$ cat src/rtl/ahb_arb_pkg.sv
// ============================================================================
// Module   : ahb_arb_pkg
// Brief    : AHB transfer/burst encodings and arbitration constants shared by
//            the output-stage arbiter.
// Revision : 1.0 - initial release
// ============================================================================
`default_nettype none

package ahb_arb_pkg;

    typedef enum logic [1:0] {
        HTRANS_IDLE   = 2'b00,
        HTRANS_BUSY   = 2'b01,
        HTRANS_NONSEQ = 2'b10,
        HTRANS_SEQ    = 2'b11
    } htrans_e;

    typedef enum logic [2:0] {
        HBURST_SINGLE = 3'b000,
        HBURST_INCR   = 3'b001,
        HBURST_WRAP4  = 3'b010,
        HBURST_INCR4  = 3'b011,
        HBURST_WRAP8  = 3'b100,
        HBURST_INCR8  = 3'b101,
        HBURST_WRAP16 = 3'b110,
        HBURST_INCR16 = 3'b111
    } hburst_e;

    localparam int ARB_FIXED = 0;
    localparam int ARB_RR    = 1;

    // Beats remaining after the NONSEQ beat of a defined-length burst.
    function automatic logic [3:0] burst_beats(input logic [2:0] hburst);
        logic [3:0] v_beats;
        case (hburst)
            HBURST_WRAP4,  HBURST_INCR4:  v_beats = 4'd3;
            HBURST_WRAP8,  HBURST_INCR8:  v_beats = 4'd7;
            HBURST_WRAP16, HBURST_INCR16: v_beats = 4'd15;
            default:                      v_beats = 4'd0;
        endcase
        return v_beats;
    endfunction

endpackage

`default_nettype wire

$ cat src/rtl/ahb_arb_rr_pick.sv
// ============================================================================
// Module   : ahb_arb_rr_pick
// Brief    : Combinational rotating priority picker; the first request
//            strictly after ptr (wrapping) wins.
// Revision : 1.0 - initial release
// ============================================================================
`default_nettype none

module ahb_arb_rr_pick #(
    parameter int NUM_PORTS = 5,
    parameter int PORT_ID_W = 3
) (
    input  logic [NUM_PORTS-1:0] req,
    input  logic [PORT_ID_W-1:0] ptr,
    output logic [PORT_ID_W-1:0] win,
    output logic                 valid
);

    int w_dist;
    int w_best;

    // Distance of port k from the pointer is (k - ptr - 1) mod NUM_PORTS;
    // the requester with the smallest distance wins.
    always_comb begin
        win    = '0;
        valid  = 1'b0;
        w_dist = 0;
        w_best = NUM_PORTS;
        for (int k = 0; k < NUM_PORTS; k++) begin
            w_dist = k - int'(ptr) - 1;
            if (w_dist < 0) begin
                w_dist = w_dist + NUM_PORTS;
            end
            if (req[k] && (w_dist < w_best)) begin
                w_best = w_dist;
                win    = PORT_ID_W'(k);
                valid  = 1'b1;
            end
        end
    end

endmodule

`default_nettype wire

$ cat src/rtl/ahb_out_arb_param.sv
// ============================================================================
// Module   : ahb_out_arb_param
// Brief    : Per-slave output-stage arbiter with fixed or round-robin priority,
//            defined-length burst protection and locked-transfer hold.
// Revision : 1.0 - initial release
// ============================================================================
`default_nettype none

module ahb_out_arb_param
    import ahb_arb_pkg::*;
#(
    parameter int                   NUM_PORTS = 5,
    parameter int                   PORT_ID_W = 3,
    parameter int                   ARB_MODE  = 0,
    parameter logic [NUM_PORTS-1:0] PORT_MASK = {NUM_PORTS{1'b1}}
) (
    input  logic                 HCLK,
    input  logic                 HRESET,
    input  logic [NUM_PORTS-1:0] req_port,
    input  logic                 HREADYM,
    input  logic                 HSELM,
    input  logic [1:0]           HTRANSM,
    input  logic [2:0]           HBURSTM,
    input  logic                 HMASTLOCKM,
    output logic [PORT_ID_W-1:0] addr_in_port,
    output logic                 no_port,
    output logic                 burst_hold
);

    localparam logic [PORT_ID_W-1:0] c_LAST_PORT = PORT_ID_W'(NUM_PORTS - 1);

    logic [PORT_ID_W-1:0] r_addr;
    logic                 r_no_port;
    logic [PORT_ID_W-1:0] r_ptr;
    logic [3:0]           r_beat;

    logic                 w_active;
    logic                 w_continue;
    logic                 w_hold;
    logic                 w_accept;
    logic [NUM_PORTS-1:0] w_cur_onehot;
    logic [NUM_PORTS-1:0] w_eff_req;
    logic [PORT_ID_W-1:0] w_pick_ptr;
    logic [PORT_ID_W-1:0] w_win;
    logic                 w_valid;
    logic [PORT_ID_W-1:0] w_addr_nxt;
    logic                 w_no_port_nxt;
    logic [PORT_ID_W-1:0] w_ptr_nxt;
    logic [3:0]           w_beat_nxt;

    assign w_active     = HSELM & (HTRANSM != HTRANS_IDLE);
    assign w_cur_onehot = NUM_PORTS'(1) << r_addr;
    // The current owner keeps competing while it still has a live transfer.
    assign w_eff_req    = (req_port & PORT_MASK)
                        | (w_cur_onehot & {NUM_PORTS{w_active & ~r_no_port}});
    assign w_pick_ptr   = (ARB_MODE == ARB_RR) ? r_ptr : c_LAST_PORT;

    ahb_arb_rr_pick #(
        .NUM_PORTS (NUM_PORTS),
        .PORT_ID_W (PORT_ID_W)
    ) u_pick (
        .req   (w_eff_req),
        .ptr   (w_pick_ptr),
        .win   (w_win),
        .valid (w_valid)
    );

    assign w_continue = ~r_no_port & HSELM
                      & ((HTRANSM == HTRANS_BUSY) | (HTRANSM == HTRANS_SEQ));
    assign w_hold     = HMASTLOCKM | (burst_hold & w_active) | w_continue;

    always_comb begin
        w_addr_nxt    = r_addr;
        w_no_port_nxt = r_no_port;
        w_ptr_nxt     = r_ptr;
        if (!w_hold) begin
            if (w_valid) begin
                w_addr_nxt    = w_win;
                w_no_port_nxt = 1'b0;
                if ((w_win != r_addr) || r_no_port) begin
                    w_ptr_nxt = w_win;
                end
            end else if (HSELM) begin
                w_no_port_nxt = 1'b0;
            end else begin
                w_no_port_nxt = 1'b1;
            end
        end
    end

    assign w_accept = HREADYM & HSELM & ~r_no_port;

    always_comb begin
        w_beat_nxt = r_beat;
        if (w_accept) begin
            case (HTRANSM)
                HTRANS_NONSEQ: w_beat_nxt = burst_beats(HBURSTM);
                HTRANS_SEQ:    w_beat_nxt = (r_beat != 4'd0) ? (r_beat - 4'd1) : 4'd0;
                HTRANS_IDLE:   w_beat_nxt = 4'd0;
                default:       w_beat_nxt = r_beat;
            endcase
        end
    end

    always_ff @(posedge HCLK) begin
        if (HRESET) begin
            r_addr    <= '0;
            r_no_port <= 1'b1;
            r_ptr     <= c_LAST_PORT;
            r_beat    <= 4'd0;
        end else begin
            if (HREADYM) begin
                r_addr    <= w_addr_nxt;
                r_no_port <= w_no_port_nxt;
                r_ptr     <= w_ptr_nxt;
            end
            r_beat <= w_beat_nxt;
        end
    end

    assign addr_in_port = r_addr;
    assign no_port      = r_no_port;
    assign burst_hold   = (r_beat != 4'd0);

endmodule

`default_nettype wire

$ cat config.mk
export PLATFORM = asap7
export DESIGN_NAME = ahb_out_arb_param
export DESIGN_NICKNAME = d
export VERILOG_FILES = /design/src/rtl/ahb_arb_pkg.sv /design/src/rtl/ahb_arb_rr_pick.sv /design/src/rtl/ahb_out_arb_param.sv
export SDC_FILE = /design/constraint.sdc
export NUM_CORES = 1
export LEC_CHECK = 0
export BUFFER_PORTS_ARGS = -buffer_cell BUFx2_ASAP7_75t_R
export CORE_AREA = 0.5 0.5 4.6 4.8
export CORNER = BC
export CTS_BUF_LIST = BUFx4_ASAP7_75t_R BUFx8_ASAP7_75t_R
export DETAILED_ROUTE_END_ITERATION = 16
export DIE_AREA = 0 0 5.1 5.3
export PLACE_DENSITY = 0.81
export SLEW_MARGIN = 20
export SYNTH_ARGS = -nofsm -noshare
export SYNTH_HDL_FRONTEND = slang
export SYNTH_SLANG_ARGS = --single-unit
$ cat constraint.sdc
# times in ps, capacitances in fF
create_clock -name HCLK -period 240 [get_ports HCLK]
set_input_delay 24 -clock HCLK [delete_from_list [all_inputs] [get_ports HCLK]]
set_output_delay 24 -clock HCLK [all_outputs]
set_load 2 [all_outputs]
* Yosys cells after proc, flatten, opt, wreduce, memory -nomap -nowiden
Cells that the tools add are included.
** Storage, ports and cells
- Bits of input ports :: 15
- Register bits after elaboration :: 8
- Word-level logic and storage cells :: 64
** Operators by class
- Add/sub/neg operators :: 1
- Mux-type cells :: 18
- Reductions and logical operators :: 14
- $lt $le $gt $ge :: 4
- Bitwise operators :: 14
- Equality and inequality tests :: 9
- Shift operators :: 1
** Operator list (number)
- $pmux W4 S3 :: 2
- $mux W3 :: 5
- $eq A3 B3 Y1 const B :: 4
- $mux W1 :: 8
- $and A1 B1 Y1 :: 7
- $eq A3 B2 Y1 const B :: 2
- $lt A2 B3 Y1 const A :: 2
- $reduce_or A2 Y1 :: 3
- $and A5 B5 Y5 :: 1
- $or A5 B5 Y5 :: 1
- $shl A1 B3 Y5 const A :: 1
- $eq A2 B2 Y1 const B :: 2
- $logic_and A1 B1 Y1 :: 4
- $mux W2 :: 2
- $mux W4 :: 1
- $reduce_and A2 Y1 :: 2
- $reduce_bool A4 Y1 :: 1
- $sub A4 B1 Y4 const B :: 1
- $lt A1 B3 Y1 const A :: 1
- $lt A3 B3 Y1 const A :: 1
- $or A1 B1 Y1 :: 3
- $reduce_and A3 Y1 :: 1
- $reduce_bool A3 Y1 :: 1
- $eq A2 B1 Y1 const B :: 1
- other kinds (3) :: 4

* Longest topological paths before layout
Gate-level depths: netlist (run 1).
- Word-level depth :: 19
- Mapped depth :: 5
- Depth with buffers taken out :: 5

* Cells and area by module
From an unflattened synthesis (run 1), not the netlist that was laid out.
** Second synthesis, totals
- Cell total of the unflattened synthesis :: 168
- Area total of the unflattened synthesis :: 17.860 um2
** By module, submodules not included
- ahb_out_arb_param :: seq. area each 2.333 um2, times used 1, cells an instance 81, area an instance 9.273 um2
- ahb_arb_rr_pick :: seq. area each 0.000 um2, times used 1, cells an instance 87, area an instance 8.588 um2

* Worst setup path after synthesis (run 1)
No wires, ideal clock.
- Path kind :: flip-flop to flip-flop
- Start point :: reg r_no_port (netlist: no_port)
- End point :: reg r_no_port (netlist: no_port)
- Stages on the path, launching flop included :: 6
- Setup slack :: 68.1 ps
- Data required time :: 225.1 ps
- Arrival time :: 157.0 ps
- Clock period less this slack :: 171.9 ps
- Path through :: DFFHQNx1 -> OA211x2 -> AO21x2 -> OR4x1 -> OA211x2 -> INVx2
** On the way
- Longest elaborated chain between the ends :: 18
- Elaborated cells between the ends (all ways) :: 27
- Classes of those cells :: 4 x order compare; 10 x mux; 8 x bitwise; 5 x reduce/logical
** Ends and longest elaborated chain
- start: declaration :: RTL line ahb_out_arb_param.sv:33 : logic r_no_port;
- start signal: assignment :: RTL line ahb_out_arb_param.sv:114 : r_no_port <= w_no_port_nxt;
- $not A1 Y1 (*) :: RTL line ahb_out_arb_param.sv:55, ahb_out_arb_param.sv:68
- $and A1 B1 Y1 :: RTL line ahb_out_arb_param.sv:55 : | (w_cur_onehot & {NUM_PORTS{w_active & ~r_no_port}});
- $and A5 B5 Y5 :: RTL line ahb_out_arb_param.sv:55
- $or A5 B5 Y5 :: RTL line ahb_out_arb_param.sv:55
- $mux W3 :: RTL line ahb_arb_rr_pick.sv:34 : if (req[k] && (w_dist < w_best)) begin
- $lt A1 B3 Y1 :: RTL line ahb_arb_rr_pick.sv:34
- $logic_and A1 B1 Y1 :: RTL line ahb_arb_rr_pick.sv:34
- $mux W3 :: RTL line ahb_arb_rr_pick.sv:34
- (+2 left out)
- $mux W3 :: RTL line ahb_arb_rr_pick.sv:34
- $lt A2 B3 Y1 :: RTL line ahb_arb_rr_pick.sv:34
- $logic_and A1 B1 Y1 :: RTL line ahb_arb_rr_pick.sv:34
- $mux W3 :: RTL line ahb_arb_rr_pick.sv:34
- $lt A3 B3 Y1 :: RTL line ahb_arb_rr_pick.sv:34
- $logic_and A1 B1 Y1 :: RTL line ahb_arb_rr_pick.sv:34
- $mux W1 :: RTL line ahb_arb_rr_pick.sv:34
- $mux W1 :: RTL line ahb_out_arb_param.sv:77 : if (w_valid) begin
Mark *: on every way between the ends. The rest lies on a longest branch, timed or not.
A chain may end at the register's enable or synchronous reset.

* Final worst setup path (run 1)
Ends and elaborated chain as after synthesis.

==> flow_metrics.env, run 1 <==
export IMPL_worstSetupPathType="flop to flop"
export IMPL_drive_gt1_share_pct=44.9
export IMPL_dp_cells=125
export IMPL_cp_max_fo=5
export IMPL_finalPower_mw=0.134
export IMPL_min_path_type="primary input to flop"
export IMPL_die_y_microns=5.30
export IMPL_fin_ws_ps=68.7
export IMPL_route_m3_wl_microns=72
export IMPL_cts_clk_slew_worst_paths_ps=10
export IMPL_hpwlAfterDp_microns=128
export IMPL_hold_end="addr_in_port[0]"
export IMPL_ir_drop_v=0.00358
export IMPL_synth_commonest_cells="11 x INVx1, 9 x AO21x1, 8 x DFFHQNx1"
export IMPL_cap_violations=0
export IMPL_gp_congestion=0.543
export IMPL_viasPerCell=5.82
export IMPL_cts_sinks=8
export IMPL_clk_latency_ps=34
export IMPL_cts_resized_gates=0
export IMPL_end_kind="flop"
export IMPL_drt_total_wl_microns=155
export IMPL_syn_inst=77
export IMPL_yosys_warnings=1
export IMPL_whs_path_depth=3
export IMPL_pre_cts_ws_ps=63.6
export IMPL_coreArea_sq_um=16.4
export IMPL_critical_path_arrival_ps=199
export IMPL_top_layer="M5"
export IMPL_start_util_pct=52.5
export IMPL_timing_rr_start="no_port"
export IMPL_min_delay_start="HRESET"
export IMPL_maxSlewViolCount=0
export IMPL_h_tree_depth=1
export IMPL_die_area_sq_um=27.0
export IMPL_clockBufferDepth=2
export IMPL_seq_area_frac_synth_pct=27.1
export IMPL_yosys_register_bits=8
export IMPL_finalSetupTns_ps=0
export IMPL_critPathTopFamily="compound AO/OA/AOI/OAI gates"
export IMPL_drt_iter0_drc=17
export IMPL_p_per_area_nw_per_um2=12100
export IMPL_synthesis_area_sq_um=8.62
export IMPL_cts_setup_buffers=0
export IMPL_synth_nets=92
export IMPL_fill_cells=95
export IMPL_slew_headroom_pct=86.1
export IMPL_wire_per_inst_microns=1.21
export IMPL_cts_hold_buf=0
export IMPL_synth_ff_type="DFFHQNx1"
export IMPL_worst_path_max_delay_cell="DFFHQNx1"
export IMPL_synth_most_common_cell="INVx1"
export IMPL_synth_async_reset_ratio_pct=0
export IMPL_fin_nets=115
export IMPL_instances_no_fill=128
export IMPL_ios=20
export IMPL_final_cell_area_sq_um=11.1
export IMPL_r2r_cells=5
export IMPL_place_area_sq_um=10.8
export IMPL_crit_chain="OA211x2 -> AO21x2 -> OR4x1 -> OA211x2 -> INVx2"
export IMPL_utilization_pct=67.7
export IMPL_reg2reg_to="no_port"
export IMPL_grt_pass1_vias=697
export IMPL_hold_viol=0
export IMPL_antennaDiodeCount=0
export IMPL_drt_pass1_iterations=3
export IMPL_grt_pass1_wl_microns=253
export IMPL_root_buffer="BUFx4"
export IMPL_num_rows=15
export IMPL_crit_buf_inv=1
export IMPL_drc_errors=0
export IMPL_fin_hold_ws_ps=8.33
export IMPL_area_delta_synth_final_pct=28.9
export IMPL_overflow=0
export IMPL_die_x_microns=5.10
export IMPL_cts_made_buffers=3
export IMPL_vias=745
export IMPL_worstMarginPinSlew_ps=44.4
export IMPL_grt_setup_unrepaired="false"
export IMPL_rrSetupSlack_ps=69
export IMPL_setup_violations=0
export IMPL_yosysUniqueCellTypes=23
export IMPL_leakagePower_nw=6.92
export IMPL_synth_top_area_share_pct=27.1
export IMPL_status="finished clean"
export IMPL_m4_length_microns=13
export IMPL_grt_max_degree=9
export IMPL_period_share_pct=71.4
export IMPL_yosys_top_cells_area="DFFHQNx1 27%, AO21x1 9.1%, OA21x2 8.3%"
export IMPL_port_buffers=18
export IMPL_crit_path_start_kind="flop"
export IMPL_cts_tree="built"
export IMPL_crit_required_ps=268
export IMPL_ant_nets=0
export IMPL_max_freq_ghz=5.84
export IMPL_crit_path_max_incr_delay_ps=44
export IMPL_cp_common_cell="OA211x2"
export IMPL_m2_length_microns=58
export IMPL_min_period_ps=171
export IMPL_grtUsageTotal_pct=8.05
export IMPL_skew_ps=0.696
export IMPL_yosys_area_top_type="DFFHQNx1"
export IMPL_syn_area_per_cell_sq_um=0.112
==> cells by family after synthesis <==
family | synth area share, %
AOI/OAI and AO/OA | 35.5
xor gates and xnor gates | 1.86
buffers and inverters | 6.26
DFF | 27.1
and+or+nand+nor | 29.3
==> final cells by class <==
class                   instances  area (sq um)  area share [%]
multi-input cells              57          5.74            51.7
flip-flops and latches          8          2.33            21.0
repair buffers                 18          1.31            11.8
well taps                      30         0.875            7.87
inverters                      12         0.539            4.86
clock buffers                   3         0.306            2.76
==> how the worst max path moves through the flow <==
stage | from | end | slack (ps) | cells past startpoint
2_1_floorplan | no_port | no_port | 68 | 5
3_3_place_gp | no_port | no_port | 64 | 5
3_5_place_dp | no_port | no_port | 64 | 5
4_1_cts | no_port | no_port | 69 | 5
5_1_grt | r_beat[0] | burst_hold | 64 | 3
6_report | no_port | no_port | 69 | 5
==> sequential cells by signal (all words and copies together), names as in the netlist <==
signal and count:
no_port 1, r_beat 4, addr_in_port 3
==> per-layer routing <==
metal  GRT usage (%)  vias to the layer above
M1                 -                      318
M2              18.2                      373
M6                 0                        0
M7                 0                        -
M3              14.0                       38
M5              5.16                        0
M4              2.65                       16
==> layout by cell type (no fill, tap or decap) <==
| cell type | netlist | final |
|---|---|---|
| OA21x2 | 7 | 7 |
| OAI21x1 | 1 | 1 |
| OA211x2 | 6 | 6 |
| AOI21x1 | 3 | 3 |
| BUFx4 | 0 | 3 |
| AO21x1 | 9 | 9 |
| OR4x1 | 2 | 2 |
| NAND2x1 | 5 | 5 |
| XOR2x2 | 1 | 1 |
| OR2x2 | 1 | 1 |
| NOR2x1 | 3 | 3 |
| OR3x1 | 2 | 2 |
| OR5x1 | 1 | 1 |
| AND3x1 | 6 | 6 |
| AND2x2 | 4 | 4 |
| AND4x1 | 1 | 1 |
| NAND2x2 | 1 | 1 |
| AO32x1 | 1 | 1 |
| INVx2 | 1 | 1 |
| AOI211x1 | 1 | 1 |
| AO21x2 | 1 | 1 |
| INVx1 | 11 | 11 |
| BUFx2 | 0 | 18 |
| DFFHQNx1 | 8 | 8 |
| AND4x2 | 1 | 1 |
==> worst min-delay path, cell delays in order <==
cell and delay [ps]:
BUFx2 11, AOI211x1 6, AO21x1 13
==> power by group <==
group / switching [mW] / internal [mW]
Sequential: 0.00229 / 0.0529
Combinational: 0.0156 / 0.0156
Clock: 0.0181 / 0.0298
Note: power is estimated with default switching activity, not from simulation.
==> inputs of run 2 (changes only) <==
- CORE_AREA: 0.5 0.5 4.6 4.8 -> unset
- CORE_MARGIN: unset -> 0.5
- CORE_UTILIZATION: unset -> 48
- DIE_AREA: 0 0 5.1 5.3 -> unset
- PLACE_DENSITY: 0.81 -> 0.78
- clock period: 240 -> 146 ps (I/O delays scaled with it)
==> flow_metrics.env, run 2 (synthesized netlist as in run 1, its figures left out) <==
export IMPL_status="complete, but fails checks"
export IMPL_violations="negative setup slack"
export IMPL_max_freq_ghz=6.28
export IMPL_crit_path_max_incr_delay_ps=39
export IMPL_min_period_ps=159
export IMPL_instances_no_fill=146
export IMPL_grtUsageTotal_pct=9.71
export IMPL_overflow=0
export IMPL_crit_buf_inv=2
export IMPL_cp_max_fo=7
export IMPL_port_buffers=18
export IMPL_drt_pass1_iterations=2
export IMPL_critical_path_arrival_ps=191
export IMPL_m3_usage_pct=18.5
export IMPL_grt_setup_unrepaired="true"
export IMPL_slew_headroom_pct=87.2
export IMPL_use_m4_pct=3.13
export IMPL_p_clk_share_pct=38.6
export IMPL_vias=878
export IMPL_hpwlAfterDp_microns=156
export IMPL_start_util_pct=51.2
export IMPL_p_int_mw=0.188
export IMPL_coreArea_sq_um=16.8
export IMPL_switchingPower_mw=0.0668
export IMPL_drt_total_wl_microns=196
export IMPL_skew_ps=1.15
export IMPL_cap_violations=0
export IMPL_cts_sinks=8
export IMPL_antennaDiodeCount=0
export IMPL_final_cell_mix="19 x BUFx2, 15 x BUFx3, 11 x INVx1, 9 x AO21x1"
export IMPL_cts_clk_slew_worst_paths_ps=11
export IMPL_setup_violations=7
export IMPL_p_sw_share_pct=26.3
export IMPL_die_y_microns=5.24
export IMPL_period_share_pct=109
export IMPL_crit_path_start="no_port"
export IMPL_ir_drop_v=0.00635
export IMPL_h_tree_depth=1
export IMPL_regMostFlops="r_beat"
export IMPL_critPathTopFamily="compound AO/OA/AOI/OAI gates"
export IMPL_crit_required_ps=178
export IMPL_crit_cells=7
export IMPL_crit_path_start_kind="flop"
export IMPL_maxSlewViolCount=0
export IMPL_m2_usage_pct=21.6
export IMPL_fin_ws_ps=-13.2
export IMPL_grt_pass1_vias=819
export IMPL_min_delay_start="HBURSTM[1]"
export IMPL_clockBufferDepth=2
export IMPL_grt_max_degree=9
export IMPL_drc_errors=0
export IMPL_leakagePower_nw=9.04
export IMPL_end_kind="flop"
export IMPL_timing_rr_start="no_port"
export IMPL_gp_congestion=0.510
export IMPL_dp_cells=140
export IMPL_rrSetupSlack_ps=-13
export IMPL_worstSetupPathType="flop to flop"
export IMPL_ios=20
export IMPL_pre_cts_ws_ps=-19.5
export IMPL_cts_tree="built"
export IMPL_min_path_type="primary input to flop"
export IMPL_ant_nets=0
export IMPL_grt_pass1_wl_microns=330
export IMPL_drive_gt1_share_pct=56.0
export IMPL_fin_nets=132
export IMPL_p_per_area_nw_per_um2=19700
export IMPL_mostFrequentLayoutCell="BUFx2"
export IMPL_die_x_microns=5.24
export IMPL_r2r_cells=7
export IMPL_viasPerCell=6.01
export IMPL_p_comb_share_pct=26.5
export IMPL_num_rows=15
export IMPL_reg2reg_to="addr_in_port[1]"
export IMPL_cts_made_buffers=3
export IMPL_worstMarginPinSlew_ps=41.0
export IMPL_area_delta_synth_final_pct=50.1
export IMPL_root_buffer="BUFx4"
export IMPL_worst_path_max_delay_cell="DFFHQNx1"
export IMPL_die_area_sq_um=27.4
export IMPL_p_seq_share_pct=34.9
export IMPL_wire_per_inst_microns=1.34
export IMPL_drt_iter0_drc=2
export IMPL_crit_chain="BUFx3 -> AND3x1 -> OR3x1 -> AOI21x1 -> BUFx3 -> AOI21x1 -> OA21x2"
export IMPL_busiest_layer="M2"
export IMPL_hold_viol=0
export IMPL_worstSetupEndpoint="addr_in_port[1]"
export IMPL_clk_latency_ps=35
export IMPL_largest_reg_flops=4
-- run 2: changes by cell type in the layout (fill, tap and decap cells not counted) --
cell,previous run,this run
BUFx2,18,19
DFFHQNx2,0,1
AND3x4,0,1
BUFx3,0,15
BUFx4,3,4
AND3x1,6,5
BUFx6f,0,1
NAND2x2,1,2
DFFHQNx1,8,7
NAND2x1,5,4
-- run 2: area by class of cell --
class | instances | area (sq um)
well taps | 30 | 0.875
fillers | 93 | 3.91
inverters | 12 | 0.539
multi-input cells | 57 | 5.92
flip-flops and latches | 8 | 2.35
repair buffers | 35 | 2.84
clock buffers | 4 | 0.408
-- run 2: repair_timing --
action                     CTS  global route
resized for setup            2             0
hold endpoints to repair     1             0
hold buffers                 1             0
cloned                       0             0
setup endpoints to repair    8             9
pin swaps                   12             6
setup buffers                0             1
-- run 2: metrics by stage --
| stage | setup TNS [ps] | cell area [sq um] | hold WS [ps] | utilization [%] | power, mW |
|---|---|---|---|---|---|
| 2_1_floorplan | -54.4 | 8.75 | 21.6 | - | 0.127 |
| 3_3_place_gp | -70.0 | 12.2 | 35.7 | 72.7 | 0.155 |
| 3_5_place_dp | -94.0 | 12.2 | 35.9 | 72.7 | 0.155 |
| 4_1_cts | -69.8 | 12.8 | 7.53 | 76.3 | 0.253 |
| 5_1_grt | -94.2 | 12.9 | 6.57 | 76.8 | 0.261 |
| 6_report | -63.3 | 12.9 | 7.34 | 76.8 | 0.254 |
-- run 2: power groups by stage --
stage                     Combinational (mW)  Clock, mW  Sequential, mW
final                                 0.0674     0.0981          0.0888
after global placement                0.0634          0          0.0911
after global routing                  0.0699      0.102          0.0889
after CTS                             0.0657     0.0982          0.0889
after detailed placement              0.0640          0          0.0912
after floorplan                       0.0338          0          0.0928
-- run 2: worst min-delay path, cell delays in order --
cell and delay [ps]:
BUFx2 12, AND4x1 11, OA21x2 16
-- run 2: metal layers --
| layer | routed length [microns] | part of all wire [%] |
|---|---|---|
| M2 | 73 | 37 |
| M3 | 97 | 49 |
| M4 | 18 | 9.2 |
| M5 | 7 | 3.6 |
| M6 | 0 | 0 |
| M7 | 0 | 0 |
-- run 2: how the worst min path moves through the flow --
stage / to / cells past startpoint / slack, ps
final: r_beat[3] / 3 / 7
after global routing: r_beat[3] / 3 / 7
after CTS: r_beat[3] / 3 / 8
after detailed placement: addr_in_port[0] / 3 / 36
after global placement: addr_in_port[0] / 3 / 36
after floorplan: addr_in_port[0] / 2 / 22
==> inputs of run 3 (changes only) <==
- MAX_ROUTING_LAYER: unset -> M5
- clock period: 146 -> 138 ps (I/O delays scaled with it)
==> flow_metrics.env, run 3 (synthesized netlist as in run 1, its figures left out) <==
export IMPL_place_area_sq_um=12.4
export IMPL_start_util_pct=51.2
export IMPL_maxSlewViolCount=0
export IMPL_crit_required_ps=166
export IMPL_pre_cts_ws_ps=-26.0
export IMPL_p_comb_share_pct=27.5
export IMPL_overflow=0
export IMPL_cts_sinks=8
export IMPL_cap_violations=0
export IMPL_gp_congestion=0.555
export IMPL_viasPerCell=5.64
export IMPL_die_x_microns=5.24
export IMPL_ant_nets=0
export IMPL_violations="negative setup slack"
export IMPL_fin_hold_ws_ps=7.39
export IMPL_die_y_microns=5.24
export IMPL_wire_per_inst_microns=1.22
export IMPL_period_share_pct=115
export IMPL_p_int_mw=0.201
export IMPL_drt_iter0_drc=4
export IMPL_die_area_sq_um=27.4
export IMPL_max_freq_ghz=6.30
export IMPL_root_buffer="BUFx4"
export IMPL_num_rows=15
export IMPL_final_cell_mix="18 x BUFx2, 18 x BUFx3, 11 x INVx1, 9 x AO21x1"
export IMPL_cp_max_fo=5
export IMPL_min_period_ps=159
export IMPL_setup_violations=9
export IMPL_fin_ws_ps=-20.8
export IMPL_cts_made_buffers=3
export IMPL_drive_gt1_share_pct=57.1
export IMPL_end_kind="flop"
export IMPL_coreArea_sq_um=16.8
export IMPL_dp_cells=142
export IMPL_leakagePower_nw=9.48
export IMPL_area_delta_synth_final_pct=54.0
export IMPL_skew_ps=1.37
export IMPL_min_path_type="primary input to flop"
export IMPL_switchingPower_mw=0.0690
export IMPL_fin_nets=135
export IMPL_final_cell_area_sq_um=13.3
export IMPL_grt_pass1_vias=775
export IMPL_regMostFlops="r_beat"
export IMPL_slew_headroom_pct=88.0
export IMPL_port_buffers=18
export IMPL_ios=20
export IMPL_p_per_area_nw_per_um2=20400
export IMPL_antennaDiodeCount=0
export IMPL_clockBufferDepth=2
export IMPL_crit_path_start_kind="flop"
export IMPL_drc_errors=0
export IMPL_p_sw_share_pct=25.5
export IMPL_cts_tree="built"
export IMPL_grtUsageTotal_pct=11.8
export IMPL_grt_max_degree=9
export IMPL_critical_path_arrival_ps=187
export IMPL_finalSetupTns_ps=-133
export IMPL_utilization_pct=78.8
export IMPL_status="complete, but fails checks"
export IMPL_grt_pass1_wl_microns=307
export IMPL_p_seq_share_pct=34.7
export IMPL_cts_clk_slew_worst_paths_ps=11
export IMPL_regArea_sq_um=2.35
export IMPL_h_tree_depth=1
export IMPL_clk_latency_ps=35
export IMPL_ir_drop_v=0.00792
export IMPL_largest_reg_flops=4
export IMPL_drt_pass1_iterations=3
export IMPL_vias=841
export IMPL_worstSetupPathType="flop to flop"
export IMPL_multi_input_area_sq_um=5.92
export IMPL_instances_no_fill=149
export IMPL_worstMarginPinSlew_ps=38.4
export IMPL_p_clk_share_pct=37.8
export IMPL_grt_setup_unrepaired="true"
export IMPL_fill_cells=96
export IMPL_hpwlAfterDp_microns=145
export IMPL_drt_total_wl_microns=182
export IMPL_hold_viol=0
export IMPL_finalPower_mw=0.270
## run 3: changes by cell type in the layout (fill, tap and decap cells not counted), sizes merged
cell,change
BUF,+3
## run 3: final timing paths
path                            startpoint         to  slack [ps]  cells after the start
worst max-delay path               no_port    no_port         -21                      5
worst min register to register     no_port    no_port          54                      2
worst min-delay path            HBURSTM[1]  r_beat[3]           7                      3
worst max register to register     no_port    no_port         -21                      5
## run 3: power by group through the flow
stage / registers [mW] / clock network [mW] / logic (mW)
after floorplan: 0.0982 / 0 / 0.0358
after CTS: 0.0940 / 0.103 / 0.0727
after global placement: 0.0964 / 0 / 0.0693
after global routing: 0.0940 / 0.107 / 0.0773
after detailed placement: 0.0965 / 0 / 0.0696
final: 0.0939 / 0.102 / 0.0744
## run 3: repair_timing
item,in CTS,in global routing
endpoints found under the hold margin,1,0
gates resized for setup,3,1
setup buffers,1,1
pin swaps,7,9
hold buffers,1,0
setup endpoints to repair,9,9
## run 3: routing by layer
metal,vias to the layer above,global-route usage [%],wire length [microns]
M1,359,-,-
M2,409,22.8,72
M3,59,15.4,78
M4,14,2.19,22
M5,0,4.70,9
M6,0,-,0
M7,-,-,0
## run 3: cell type report
| cell class | instances | share of cell area, % |
|---|---|---|
| Multi-Input combinational cell | 57 | 44.6 |
| Timing Repair Buffer | 38 | 24.0 |
| Sequential cell | 8 | 17.7 |
| Tap cell | 30 | 6.59 |
| Inverter | 12 | 4.07 |
| Clock buffer | 4 | 3.08 |
## run 3: critical path: stages (launching register included)
cell and delay [ps]:
DFFHQNx1 39, OA211x2 37, AO21x2 22, OR4x1 22
OA211x2 27, INVx2 6
